$ cat src/rtl/riu_pkg.sv
// Shared definitions for the instruction encoder: instruction-type coding,
// base opcodes and the canonical NOP word.
package riu_pkg;

  typedef enum logic [1:0] {
    TYPE_NONE = 2'd0,
    TYPE_R    = 2'd1,
    TYPE_I    = 2'd2,
    TYPE_U    = 2'd3
  } instr_t;

  localparam logic [6:0]  OP_R = 7'b0110011;
  localparam logic [6:0]  OP_I = 7'b0010011;
  localparam logic [6:0]  OP_U = 7'b0110111;
  localparam logic [31:0] NOP  = 32'h0000_0013;

endpackage

$ cat src/rtl/enc_fifo.sv
// Synchronous DEPTH-entry FIFO holding {instr, addr} words; head reads as zero
// when empty, and a push into a full FIFO is ignored even alongside a pop.
module enc_fifo #(
  parameter int DEPTH = 4,
  parameter int W     = 64
) (
  input  logic                     clk,
  input  logic                     rst,
  input  logic                     push,
  input  logic                     pop,
  input  logic [W-1:0]             din,
  output logic [W-1:0]             dout,
  output logic [$clog2(DEPTH):0]   count,
  output logic                     full,
  output logic                     empty
);

  localparam int AW = $clog2(DEPTH);
  localparam int CW = AW + 1;
  localparam logic [AW-1:0] PTR_ONE = AW'(1);
  localparam logic [CW-1:0] CNT_ONE = CW'(1);

  logic [W-1:0]  mem [DEPTH];
  logic [AW-1:0] wptr;
  logic [AW-1:0] rptr;
  logic          do_push;
  logic          do_pop;

  assign full    = (count == CW'(DEPTH));
  assign empty   = (count == '0);
  assign do_push = push && !full;
  assign do_pop  = pop && !empty;
  assign dout    = empty ? '0 : mem[rptr];

  always_ff @(posedge clk) begin
    if (rst) begin
      wptr  <= '0;
      rptr  <= '0;
      count <= '0;
    end else begin
      if (do_push) wptr <= wptr + PTR_ONE;
      if (do_pop)  rptr <= rptr + PTR_ONE;
      case ({do_push, do_pop})
        2'b10:   count <= count + CNT_ONE;
        2'b01:   count <= count - CNT_ONE;
        default: count <= count;
      endcase
    end
  end

  // Storage is data only; occupancy gates what is visible at the head.
  always_ff @(posedge clk) begin
    if (do_push) mem[wptr] <= din;
  end

endmodule

$ cat src/rtl/instr_enc.sv
// Encodes R/I/U field tuples into 32-bit words tagged with sequential byte
// addresses and queues them in a FIFO. Optional ENC_CHECK_EN drops type-0 tuples and flags err.
module instr_enc
  import riu_pkg::*;
#(
  parameter int          DEPTH     = 4,
  parameter logic [31:0] BASE_ADDR = 32'h0000_0000
) (
  input  logic                   clk,
  input  logic                   rst,
  input  logic                   in_valid,
  output logic                   in_ready,
  input  logic [1:0]             in_type,
  input  logic [4:0]             in_rd,
  input  logic [4:0]             in_rs1,
  input  logic [4:0]             in_rs2,
  input  logic [2:0]             in_funct3,
  input  logic [6:0]             in_funct7,
  input  logic [11:0]            in_imm12,
  input  logic [19:0]            in_imm20,
  output logic                   out_valid,
  input  logic                   out_ready,
  output logic [31:0]            out_instr,
  output logic [31:0]            out_addr,
  output logic [$clog2(DEPTH):0] count,
  output logic                   err
);

  function automatic logic [31:0] encode(
    input logic [1:0]  t,
    input logic [4:0]  rd,
    input logic [4:0]  rs1,
    input logic [4:0]  rs2,
    input logic [2:0]  f3,
    input logic [6:0]  f7,
    input logic [11:0] imm12,
    input logic [19:0] imm20
  );
    logic [31:0] w;
    case (instr_t'(t))
      TYPE_R:  w = {f7, rs2, rs1, f3, rd, OP_R};
      TYPE_I:  w = {imm12, rs1, f3, rd, OP_I};
      TYPE_U:  w = {imm20, rd, OP_U};
      default: w = NOP;
    endcase
    return w;
  endfunction

  logic [31:0] word_p0;
  logic [31:0] addr_p0;
  logic        accept;
  logic        reject;
  logic        push;
  logic        full;
  logic        empty;
  logic [63:0] head;

  // Stage 0: combinational encode of the presented tuple
  assign word_p0 = encode(in_type, in_rd, in_rs1, in_rs2, in_funct3,
                          in_funct7, in_imm12, in_imm20);
  assign in_ready = !full;
  assign accept   = in_valid && in_ready;
  assign push     = accept && !reject;

`ifdef ENC_CHECK_EN
  logic err_p1;

  assign reject = accept && (instr_t'(in_type) == TYPE_NONE);
  assign err    = err_p1;

  always_ff @(posedge clk) begin
    if (rst) err_p1 <= 1'b0;
    else     err_p1 <= reject;
  end
`else
  assign reject = 1'b0;
  assign err    = 1'b0;
`endif

  // Address advances only for words that actually enter the FIFO.
  always_ff @(posedge clk) begin
    if (rst)       addr_p0 <= BASE_ADDR;
    else if (push) addr_p0 <= addr_p0 + 32'd4;
  end

  // Stage 1: registered FIFO, head drives the outputs
  enc_fifo #(
    .DEPTH (DEPTH),
    .W     (64)
  ) u_fifo (
    .clk   (clk),
    .rst   (rst),
    .push  (push),
    .pop   (out_ready),
    .din   ({word_p0, addr_p0}),
    .dout  (head),
    .count (count),
    .full  (full),
    .empty (empty)
  );

  assign out_valid = !empty;
  assign out_instr = head[63:32];
  assign out_addr  = head[31:0];

endmodule

$ cat config.mk
export PLATFORM = ihp-sg13g2
export DESIGN_NAME = instr_enc
export DESIGN_NICKNAME = d
export VERILOG_FILES = /design/src/rtl/riu_pkg.sv /design/src/rtl/enc_fifo.sv /design/src/rtl/instr_enc.sv
export SDC_FILE = /design/constraint.sdc
export NUM_CORES = 1
export LEC_CHECK = 0
export ABC_AREA = 1
export BUFFER_PORTS_ARGS = -buffer_cell sg13g2_buf_1
export CELL_PAD_IN_SITES_DETAIL_PLACEMENT = 0
export CELL_PAD_IN_SITES_GLOBAL_PLACEMENT = 2
export CORE_ASPECT_RATIO = 0.7
export CORE_MARGIN = 20
export CORE_UTILIZATION = 40
export CTS_CLUSTER_DIAMETER = 60
export CTS_CLUSTER_SIZE = 8
export DETAILED_ROUTE_END_ITERATION = 10
export PLACE_DENSITY = 0.86
export REMOVE_ABC_BUFFERS = 1
export SYNTH_ARGS = -nofsm -noshare
export SYNTH_HDL_FRONTEND = slang
export SYNTH_HIERARCHICAL = 1
export SYNTH_SLANG_ARGS = --single-unit
$ cat constraint.sdc
create_clock -name clk -period 1.6 [get_ports clk]
set_input_delay 0.32 -clock clk [delete_from_list [all_inputs] [get_ports clk]]
set_output_delay 0.32 -clock clk [all_outputs]
set_load 0.03 [all_outputs]
== Yosys cells after proc, flatten, opt, wreduce, memory -nomap -nowiden ==
Memory sizes are Yosys's and may differ from the RTL's. A register that Yosys moved wholly into a read port is not among the register bits.
Index checks and enable logic that the tools add are counted.

* Output and inout bits: 70
* Memories: 1
* Word-level logic and storage cells: 30
* Bits in latches: 0
* Bits in registers: 39
* Memory bits (read-only): 0
* Memory bits (writable): 256

* Order comparisons: 0
* Divide/modulo/power cells: 0
* Shift-type cells: 0
* Eq/ne operators: 6
* $add $sub $neg: 5
* Reductions and logical operators: 7
* Mux-type cells: 7
* $mul: 0
* Bitwise operators: 0

{| class="wikitable"
|+ Memory list
! name !! words !! bits a word !! rd ports !! clocked after Yosys merged registers in !! write ports !! line !! text
|-
| u_fifo.mem || 4 || 64 || 1 || 1 || 1 || enc_fifo.sv:23 || <nowiki>logic [W-1:0] mem [DEPTH];</nowiki>
|}

{| class="wikitable"
|+ Operator list
! kind !! count
|-
| case mux 32 bit (3 select lines) || 1
|-
| two-way mux 64 bit || 1
|-
| adder 32 x 3 -> 32 bit, second input constant || 1
|-
| equality test 2 bit, second input constant || 3
|-
| case mux 3 bit (2 select lines) || 1
|-
| adder 2 x 1 -> 2 bit, second input constant || 2
|-
| equality test 2 x 1 -> 1 bit, second input constant || 2
|-
| two-way mux 2 bit || 2
|-
| adder 3 x 1 -> 3 bit, second input constant || 1
|-
| equality test 3 bit, second input constant || 1
|-
| logical AND 1 bit || 3
|-
| zero test 3 bit || 1
|-
| subtractor 3 x 1 -> 3 bit, second input constant || 1
|-
| zero test 1 bit || 2
|-
| two-way mux 1 bit || 2
|-
| nonzero test 2 bit || 1
|}

== Depth between registers and ports, before layout ==
Gate-level depths: netlist of the first run.

* Depth after elaboration: 6
* Depth in mapped cells: 15
* Gate-level depth less buffers: 13

== By module ==
The synthesis of the first run kept the hierarchy.

{| class="wikitable"
|+ Modules (own cells, without submodules)
! module !! instances !! area an instance (um2) !! cells each
|-
| enc_fifo || 1 || 23177.1 || 1454
|-
| instr_enc || 1 || 3349.4 || 270
|}

== Worst setup path before layout of the first run ==
OpenSTA, ideal clock, no wires.

* Path kind: reg2reg
* Start: register u_fifo.count[0]
* End: memory u_fifo.mem[2][34]
* Setup slack: 0.160 ns
* Cell stages (with the launch flop): 15
* Arrival time: 1.313 ns
* Cell sequence: dfrbpq_1 > buf_8 > nor2_2 > nand2_2 > inv_1 > inv_2 > nand2_2 > inv_1 > inv_1 > a21oi_2 > nand3_1 > buf_2 > buf_8 > buf_4 > o21ai_1

* Cells in the longest elaborated chain, start to end: 6

{| class="wikitable"
|+ RTL lines
! item !! line !! text
|-
| start: declaration || enc_fifo.sv:13 || <nowiki>output logic [$clog2(DEPTH):0] count,</nowiki>
|-
| start signal: assignment || enc_fifo.sv:44 || <nowiki>2'b10: count <= count + CNT_ONE;</nowiki>
|-
| start signal: assignment || enc_fifo.sv:45 || <nowiki>2'b01: count <= count - CNT_ONE;</nowiki>
|-
| start signal: assignment || enc_fifo.sv:46 || <nowiki>default: count <= count;</nowiki>
|-
| equality test 3 bit || enc_fifo.sv:29 || <nowiki>assign full = (count == CW'(DEPTH));</nowiki>
|-
| named net full || instr_enc.sv:54 || <nowiki>logic full;</nowiki>
|-
| zero test 1 bit || instr_enc.sv:61 || <nowiki>assign in_ready = !full;</nowiki>
|-
| named net in_ready || instr_enc.sv:12 || <nowiki>output logic in_ready,</nowiki>
|-
| logical AND 1 bit || instr_enc.sv:62 || <nowiki>assign accept = in_valid && in_ready;</nowiki>
|-
| named net accept || instr_enc.sv:51 || <nowiki>logic accept;</nowiki>
|-
| logical AND 1 bit || enc_fifo.sv:31 || <nowiki>assign do_push = push && !full;</nowiki>
|-
| two-way mux 1 bit || enc_fifo.sv:53 || <nowiki>if (do_push) mem[wptr] <= din;</nowiki>
|-
| two-way mux 1 bit (not written as such) || enc_fifo.sv:53 ||
|-
| end: declaration || enc_fifo.sv:23 ||
|}

The timed path passes the listed nets, and every way through them passes these cells.

==> results of run 1 <==
## repair_timing
item,in CTS,in global routing
pin swaps,2,23
setup buffers,3,3
resized for setup,125,109
endpoints found under the setup margin,65,67
## worst register-to-register path: stages, from the launching register on
cell      delay, ns
dfrbpq_1       0.19
nor2_2         0.07
nand2_2        0.04
inv_1          0.04
inv_2          0.03
nand2_2        0.07
inv_1          0.08
nand2_2        0.09
nor2_2         0.12
nand2_2        0.11
buf_4          0.12
buf_2          0.09
buf_2          0.10
buf_1          0.08
o21ai_1        0.08
## worst max-delay path by stage
stage                    startpoint           endpoint  slack, ns  cells after the start
finish                    flip-flop       out_addr[27]        0.1                      7
global route              flip-flop       out_instr[5]      -0.01                      8
CTS                 u_fifo/count[0]       out_addr[15]      -0.04                      6
detailed placement         in_valid   u_fifo/mem[3][5]       0.05                     11
global placement          flip-flop       out_addr[16]        0.1                      6
floorplan           u_fifo/count[0]  u_fifo/mem[0][10]      -2.25                     10
## through the flow
stage,hold slack [ns],total power [mW],instance area [µm²],utilization
2_1_floorplan,0.266,16.5,27300,-
3_3_place_gp,0.274,18.5,30100,0.462
3_5_place_dp,0.278,18.6,30100,0.463
4_1_cts,0.286,26.0,32800,0.505
5_1_grt,0.295,27.7,33500,0.515
6_report,0.283,26.5,33500,0.515
## flip-flops by register name (all words and copies together), names as in the netlist, named ones only
| name | flops |
|---|---|
| u_fifo/rptr | 2 |
| u_fifo/count | 3 |
| addr_p0 | 30 |
| u_fifo/mem | 256 |
| u_fifo/wptr | 2 |
## routing by layer
| layer | GRT usage | part of all wire | vias up |
|---|---|---|---|
| Metal1 | - | - | 6688 |
| Metal2 | 0.164 | 0.49 | 5323 |
| Metal3 | 0.146 | 0.51 | 58 |
| Metal4 | 0 | 0.0037 | 0 |
| Metal5 | 0 | 0 | - |
## cell type report
class	instances	area (µm²)
tie cells	303	2200
flip-flops and latches	295	14500
fillers	3809	31500
clock inverters	12	78.0
inverters	172	945
repair buffers	346	3710
multi-input cells	1137	9850
clock buffers	51	2270
## report_power, final
group | switching [mW] | internal, mW | total (mW)
Combinational | 3.79 | 2.84 | 6.63
Sequential | 0.551 | 12.4 | 12.9
Clock | 2.32 | 4.58 | 6.90
## cells in the final DEF, fill, tap and decap left out
cell      instances
nand2b_1        129
nand4_1           4
nor2b_2           3
nand2_2           8
o21ai_1         329
buf_4            50
inv_1           176
nor2_2            6
inv_4             2
nor2_1           35
and2_1            4
tielo             5
tiehi           298
nand3_1          89
nor3_1           22
nand2b_2          1
buf_2            79
nand2_1         349
a21oi_1         111
buf_16           50
a21oi_2          31
xnor2_1           1
dfrbpq_1        294
nor2b_1          14
buf_1           176
nor3_2            1
buf_8            42
dfrbpq_2          1
inv_2             6
## logic make-up after synthesis
| family | Yosys count | share of synthesized area |
|---|---|---|
| buf+inv | 289 | 0.0893 |
| compound gates | 471 | 0.161 |
| flops | 295 | 0.545 |
| xor+xnor | 1 | 0.000547 |
| simple gates | 665 | 0.203 |
| other cells | 3 | 0.000821 |
==> impl_metrics.env, run 1 <==
export IMPL_outcome="completed"
export IMPL_nWellTaps=0
export IMPL_synthTopCellsByArea="dfrbpq_1, o21ai_1, nand2_1"
export IMPL_yosysSeqAreaShare=0.545
export IMPL_start_kind="flip-flop"
export IMPL_slowest_delay_ns=0.17
export IMPL_netlist_area_leader_share=0.545
export IMPL_insertion_delay_ns=0.27
export IMPL_synth_seq_cells=295
export IMPL_yosysWarnings=4
export IMPL_ant_nets=0
export IMPL_cts_buffer_depth=3
export IMPL_yosysMostFrequentCell="nand2_1"
export IMPL_die_h_um=255
export IMPL_metal2_length_mm=26.1
export IMPL_rows=56
export IMPL_place_ws_ns=0.0543
export IMPL_power_density_nw_per_um2=790
export IMPL_hold_path_startpoint="u_fifo/mem[1][20]"
export IMPL_hold_viol=0
export IMPL_slew_limit_headroom=0.865
export IMPL_antenna_found_initial=0
export IMPL_min_path_cells=2
export IMPL_cts_tree="done"
export IMPL_cpLargestDelayFamily="buffers and inverters"
export IMPL_htree_levels=3
export IMPL_peakVddDrop_v=0.0397
export IMPL_cts_root_buf="buf_16"
export IMPL_finalCritPeriodShare=0.940
export IMPL_placed_cells=2247
export IMPL_grt_pass1_wl_mm=83.0
export IMPL_via_count=12100
export IMPL_min_period_ns=1.50
export IMPL_max_freq_mhz=665
export IMPL_areaGrowthSynthToFinish_pct=26.3
export IMPL_reg2reg_from="u_fifo/count[0]"
export IMPL_core_area_um2=65000
export IMPL_maxCapViolCount=0
export IMPL_hpwl_mm=40.6
export IMPL_synthTopCellsByCount="nand2_1, o21ai_1, dfrbpq_1"
export IMPL_remaining_drc_errors=0
export IMPL_setup_viol=0
export IMPL_cp_max_fo=8
export IMPL_instances_no_fill=2316
export IMPL_finalSetupTns_ns=0
export IMPL_cts_buffers_inserted=49
export IMPL_clock_sinks=295
export IMPL_route_detailed_wl_per_inst_um=22.9
export IMPL_crit_buf_inv=5
export IMPL_wl_metal4_um=195
export IMPL_synthCells=1724
export IMPL_drt_iter0_markers=386
export IMPL_critPathCaptureType="output port"
export IMPL_ys_flop_type="dfrbpq_1"
export IMPL_setup_ws_ns=0.0961
export IMPL_arrival_ns=1.18
export IMPL_layout_nets=2367
export IMPL_io_buffer_count=131
export IMPL_final_layout_size_suffix_gt1_frac=0.121
export IMPL_min_to="u_fifo/mem[1][20]"
export IMPL_die_x_um=348
export IMPL_io_pins=133
export IMPL_routed_via_density=5.21
export IMPL_clkTransAtPathRegs_ns=0.02
export IMPL_dieArea_um2=88800
export IMPL_grtUsageTotal=0.0773
export IMPL_yosysTopAreaCell="dfrbpq_1"
export IMPL_min_path_type="flip-flop to flip-flop"
export IMPL_drv_slew=0
export IMPL_dr_pass1_iters=4
export IMPL_start_util=0.408
export IMPL_hold_buffers=0
export IMPL_path_cells="inv_2 -> buf_4 -> buf_8 -> buf_1 -> nand3_1 -> a21oi_2 -> buf_2"
export IMPL_max_slew_worst_pin_slew_ns=0.339
export IMPL_grt_max_degree=9
export IMPL_worst_r2r_path_depth=14
export IMPL_grt_overflow=0
export IMPL_r2r_setup_slack_ns=0.17
export IMPL_drv_fanout=0
export IMPL_gp_congestion=0.531
export IMPL_fin_skew_ns=0.00512
export IMPL_dr_wl_metal3_mm=26.9
export IMPL_p_leak_nw=2150
export IMPL_crit_required_ns=1.28
export IMPL_wl_mm=53.1
export IMPL_crit_type="flip-flop to output port"
export IMPL_reg2reg_to="u_fifo/mem[3][2]"
export IMPL_rsz0062_at_grt="yes"
export IMPL_avgSynthCellArea_um2=15.4
export IMPL_critPathSlowestCell="dfrbpq_1"
export IMPL_grt_pass1_vias=12800
export IMPL_netlist_area_um2=26500
export IMPL_antenna_cells=0
export IMPL_synth_cell_type_count=26
Note: power is estimated with default switching activity, not from simulation.
==> inputs of run 2 (changes only) <==
--- a/config.mk
+++ b/config.mk
@@ -12,8 +12,9 @@
 export CORE_ASPECT_RATIO = 0.7
 export CORE_MARGIN = 20
 export CORE_UTILIZATION = 40
+export CTS_BUF_LIST = sg13g2_buf_8
 export CTS_CLUSTER_DIAMETER = 60
-export CTS_CLUSTER_SIZE = 8
+export CTS_CLUSTER_SIZE = 7
 export DETAILED_ROUTE_END_ITERATION = 10
 export PLACE_DENSITY = 0.86
 export REMOVE_ABC_BUFFERS = 1
==> run 2 against run 1 <==
Compared with the run above:
- sequential power hardly changed
- critical path type unchanged
- critical endpoint is now out_instr[29]
- power decreased by 4.3%
- clock skew up 0.0061 ns
- fmax down 1.1%
==> impl_metrics.env, run 2 (same netlist as run 1, synthesis figures left out) <==
export IMPL_cts_tree="done"
export IMPL_whs_ns=0.285
export IMPL_final_cell_mix="nand2_1, o21ai_1, tiehi, dfrbpq_1, inv_1"
export IMPL_finalCritPeriodShare=0.950
export IMPL_rsz0062_at_grt="yes"
export IMPL_wl_mm=53.5
export IMPL_rows=56
export IMPL_start_util=0.408
export IMPL_peakVddDrop_v=0.0153
export IMPL_die_h_um=255
export IMPL_p_int_mw=18.8
export IMPL_p_switching_mw=6.57
export IMPL_utilization=0.519
export IMPL_clkPwrFrac=0.182
export IMPL_grtUsageTotal=0.0775
export IMPL_r2r_setup_slack_ns=0.14
export IMPL_drv_fanout=0
export IMPL_antenna_found_initial=0
export IMPL_min_period_ns=1.52
export IMPL_grt_overflow=0
export IMPL_cts_root_buf="buf_8"
export IMPL_nWellTaps=0
export IMPL_grt_max_degree=9
export IMPL_setup_viol=0
export IMPL_io_pins=133
export IMPL_mostFrequentLayoutCell="nand2_1"
export IMPL_min_path_type="flip-flop to flip-flop"
export IMPL_crit_type="flip-flop to output port"
export IMPL_clock_sinks=295
export IMPL_cp_max_fo=8
export IMPL_remaining_drc_errors=0
export IMPL_route_detailed_wl_per_inst_um=23.1
export IMPL_outcome="completed"
export IMPL_start_kind="flip-flop"
export IMPL_dieArea_um2=88800
export IMPL_insertion_delay_ns=0.31
export IMPL_layout_nets=2374
export IMPL_largest_register_ffs=256
export IMPL_clkTransAtPathRegs_ns=0.03
export IMPL_antenna_cells=0
export IMPL_grt_pass1_wl_mm=82.8
export IMPL_p_sw_frac=0.259
export IMPL_gp_congestion=0.531
export IMPL_cts_buffers_inserted=52
export IMPL_hpwl_mm=40.6
export IMPL_dr_pass1_iters=4
export IMPL_via_count=12100
export IMPL_slew_limit_headroom=0.862
export IMPL_crit_required_ns=1.28
export IMPL_max_freq_mhz=658
export IMPL_maxCapViolCount=0
export IMPL_worst_r2r_path_depth=14
export IMPL_grt_pass1_vias=12700
export IMPL_hold_viol=0
export IMPL_max_slew_worst_pin_slew_ns=0.346
export IMPL_pwr_share_comb=0.308
export IMPL_arrival_ns=1.20
export IMPL_reg_largest_list="u_fifo/mem x256, addr_p0 x30, u_fifo/count x3"
export IMPL_critPathCaptureType="output port"
export IMPL_ant_nets=0
export IMPL_drt_iter0_markers=469
export IMPL_p_leak_nw=2140
export IMPL_top_register="u_fifo/mem"
export IMPL_core_area_um2=65000
export IMPL_fin_skew_ns=0.0112
export IMPL_min_path_cells=2
export IMPL_power_density_nw_per_um2=750
export IMPL_die_x_um=348
export IMPL_routed_via_density=5.21
export IMPL_seq_power_share=0.510
export IMPL_cts_buffer_depth=3
export IMPL_htree_levels=3
export IMPL_areaGrowthSynthToFinish_pct=27.3
export IMPL_drv_slew=0
export IMPL_final_layout_size_suffix_gt1_frac=0.142
export IMPL_io_buffer_count=131
run 2: power groups by stage:
stage	Sequential, mW	Clock, mW	Combinational (mW)
after global routing	13.0	4.98	8.51
final	12.9	4.60	7.81
after CTS	12.9	4.70	6.43
after global placement	13.0	0	5.53
after detailed placement	13.0	0	5.60
after floorplan	12.9	0	3.55
run 2: routing by layer:
metal   global-route usage  vias to the layer above  wire, µm
Metal1                   -                     6703         -
Metal2               0.162                     5345     26200
Metal3               0.149                       48     27100
Metal4                   0                        0       159
Metal5                   0                        -         0
run 2: path summary, 6_finish.rpt:
path,start,endpoint
max reg2reg,u_fifo/count[0],u_fifo/mem[3][2]
min,u_fifo/mem[1][20],u_fifo/mem[1][20]
max,flip-flop,out_instr[29]
min reg2reg,u_fifo/mem[1][20],u_fifo/mem[1][20]
run 2: repair_timing:
item,4_1_cts,5_1_grt
setup buffers,4,7
hold buffers,0,0
endpoints found under the setup margin,65,70
pin swaps,7,53
gates cloned,0,0
endpoints found under the hold margin,0,0
resized for setup,169,200
run 2: cell type report:
type                    count  area [µm²]
clock buffers              57        1340
clock inverters             6        32.7
fillers                  3789       31300
inverters                 172         949
multi-input cells        1137       10000
flip-flops and latches    295       14500
tie cells                 303        2200
repair buffers            350        4720
run 2: stage by stage:
stage | setup TNS, ns | area (µm²) | cells | total power [mW] | worst slack (ns)
2_1_floorplan | -490.60 | 27300 | 1907 | 16.5 | -2.25
6_report | 0 | 33800 | 2320 | 25.3 | 0.0792
3_5_place_dp | 0 | 30100 | 2247 | 18.6 | 0.0543
3_3_place_gp | 0 | 30100 | 2246 | 18.5 | 0.0990
4_1_cts | -0.233 | 32200 | 2314 | 24.0 | -0.0275
5_1_grt | -1.18 | 33800 | 2320 | 26.5 | -0.0580
run 2: worst max-delay path, stage by stage, from the launching register on:
cell and delay (ns):
dfrbpq_2 0.22, inv_4 0.05, buf_16 0.09, buf_16 0.08
buf_4 0.09, a21oi_1 0.08, o21ai_1 0.08, a21oi_2 0.11
buf_8 0.10
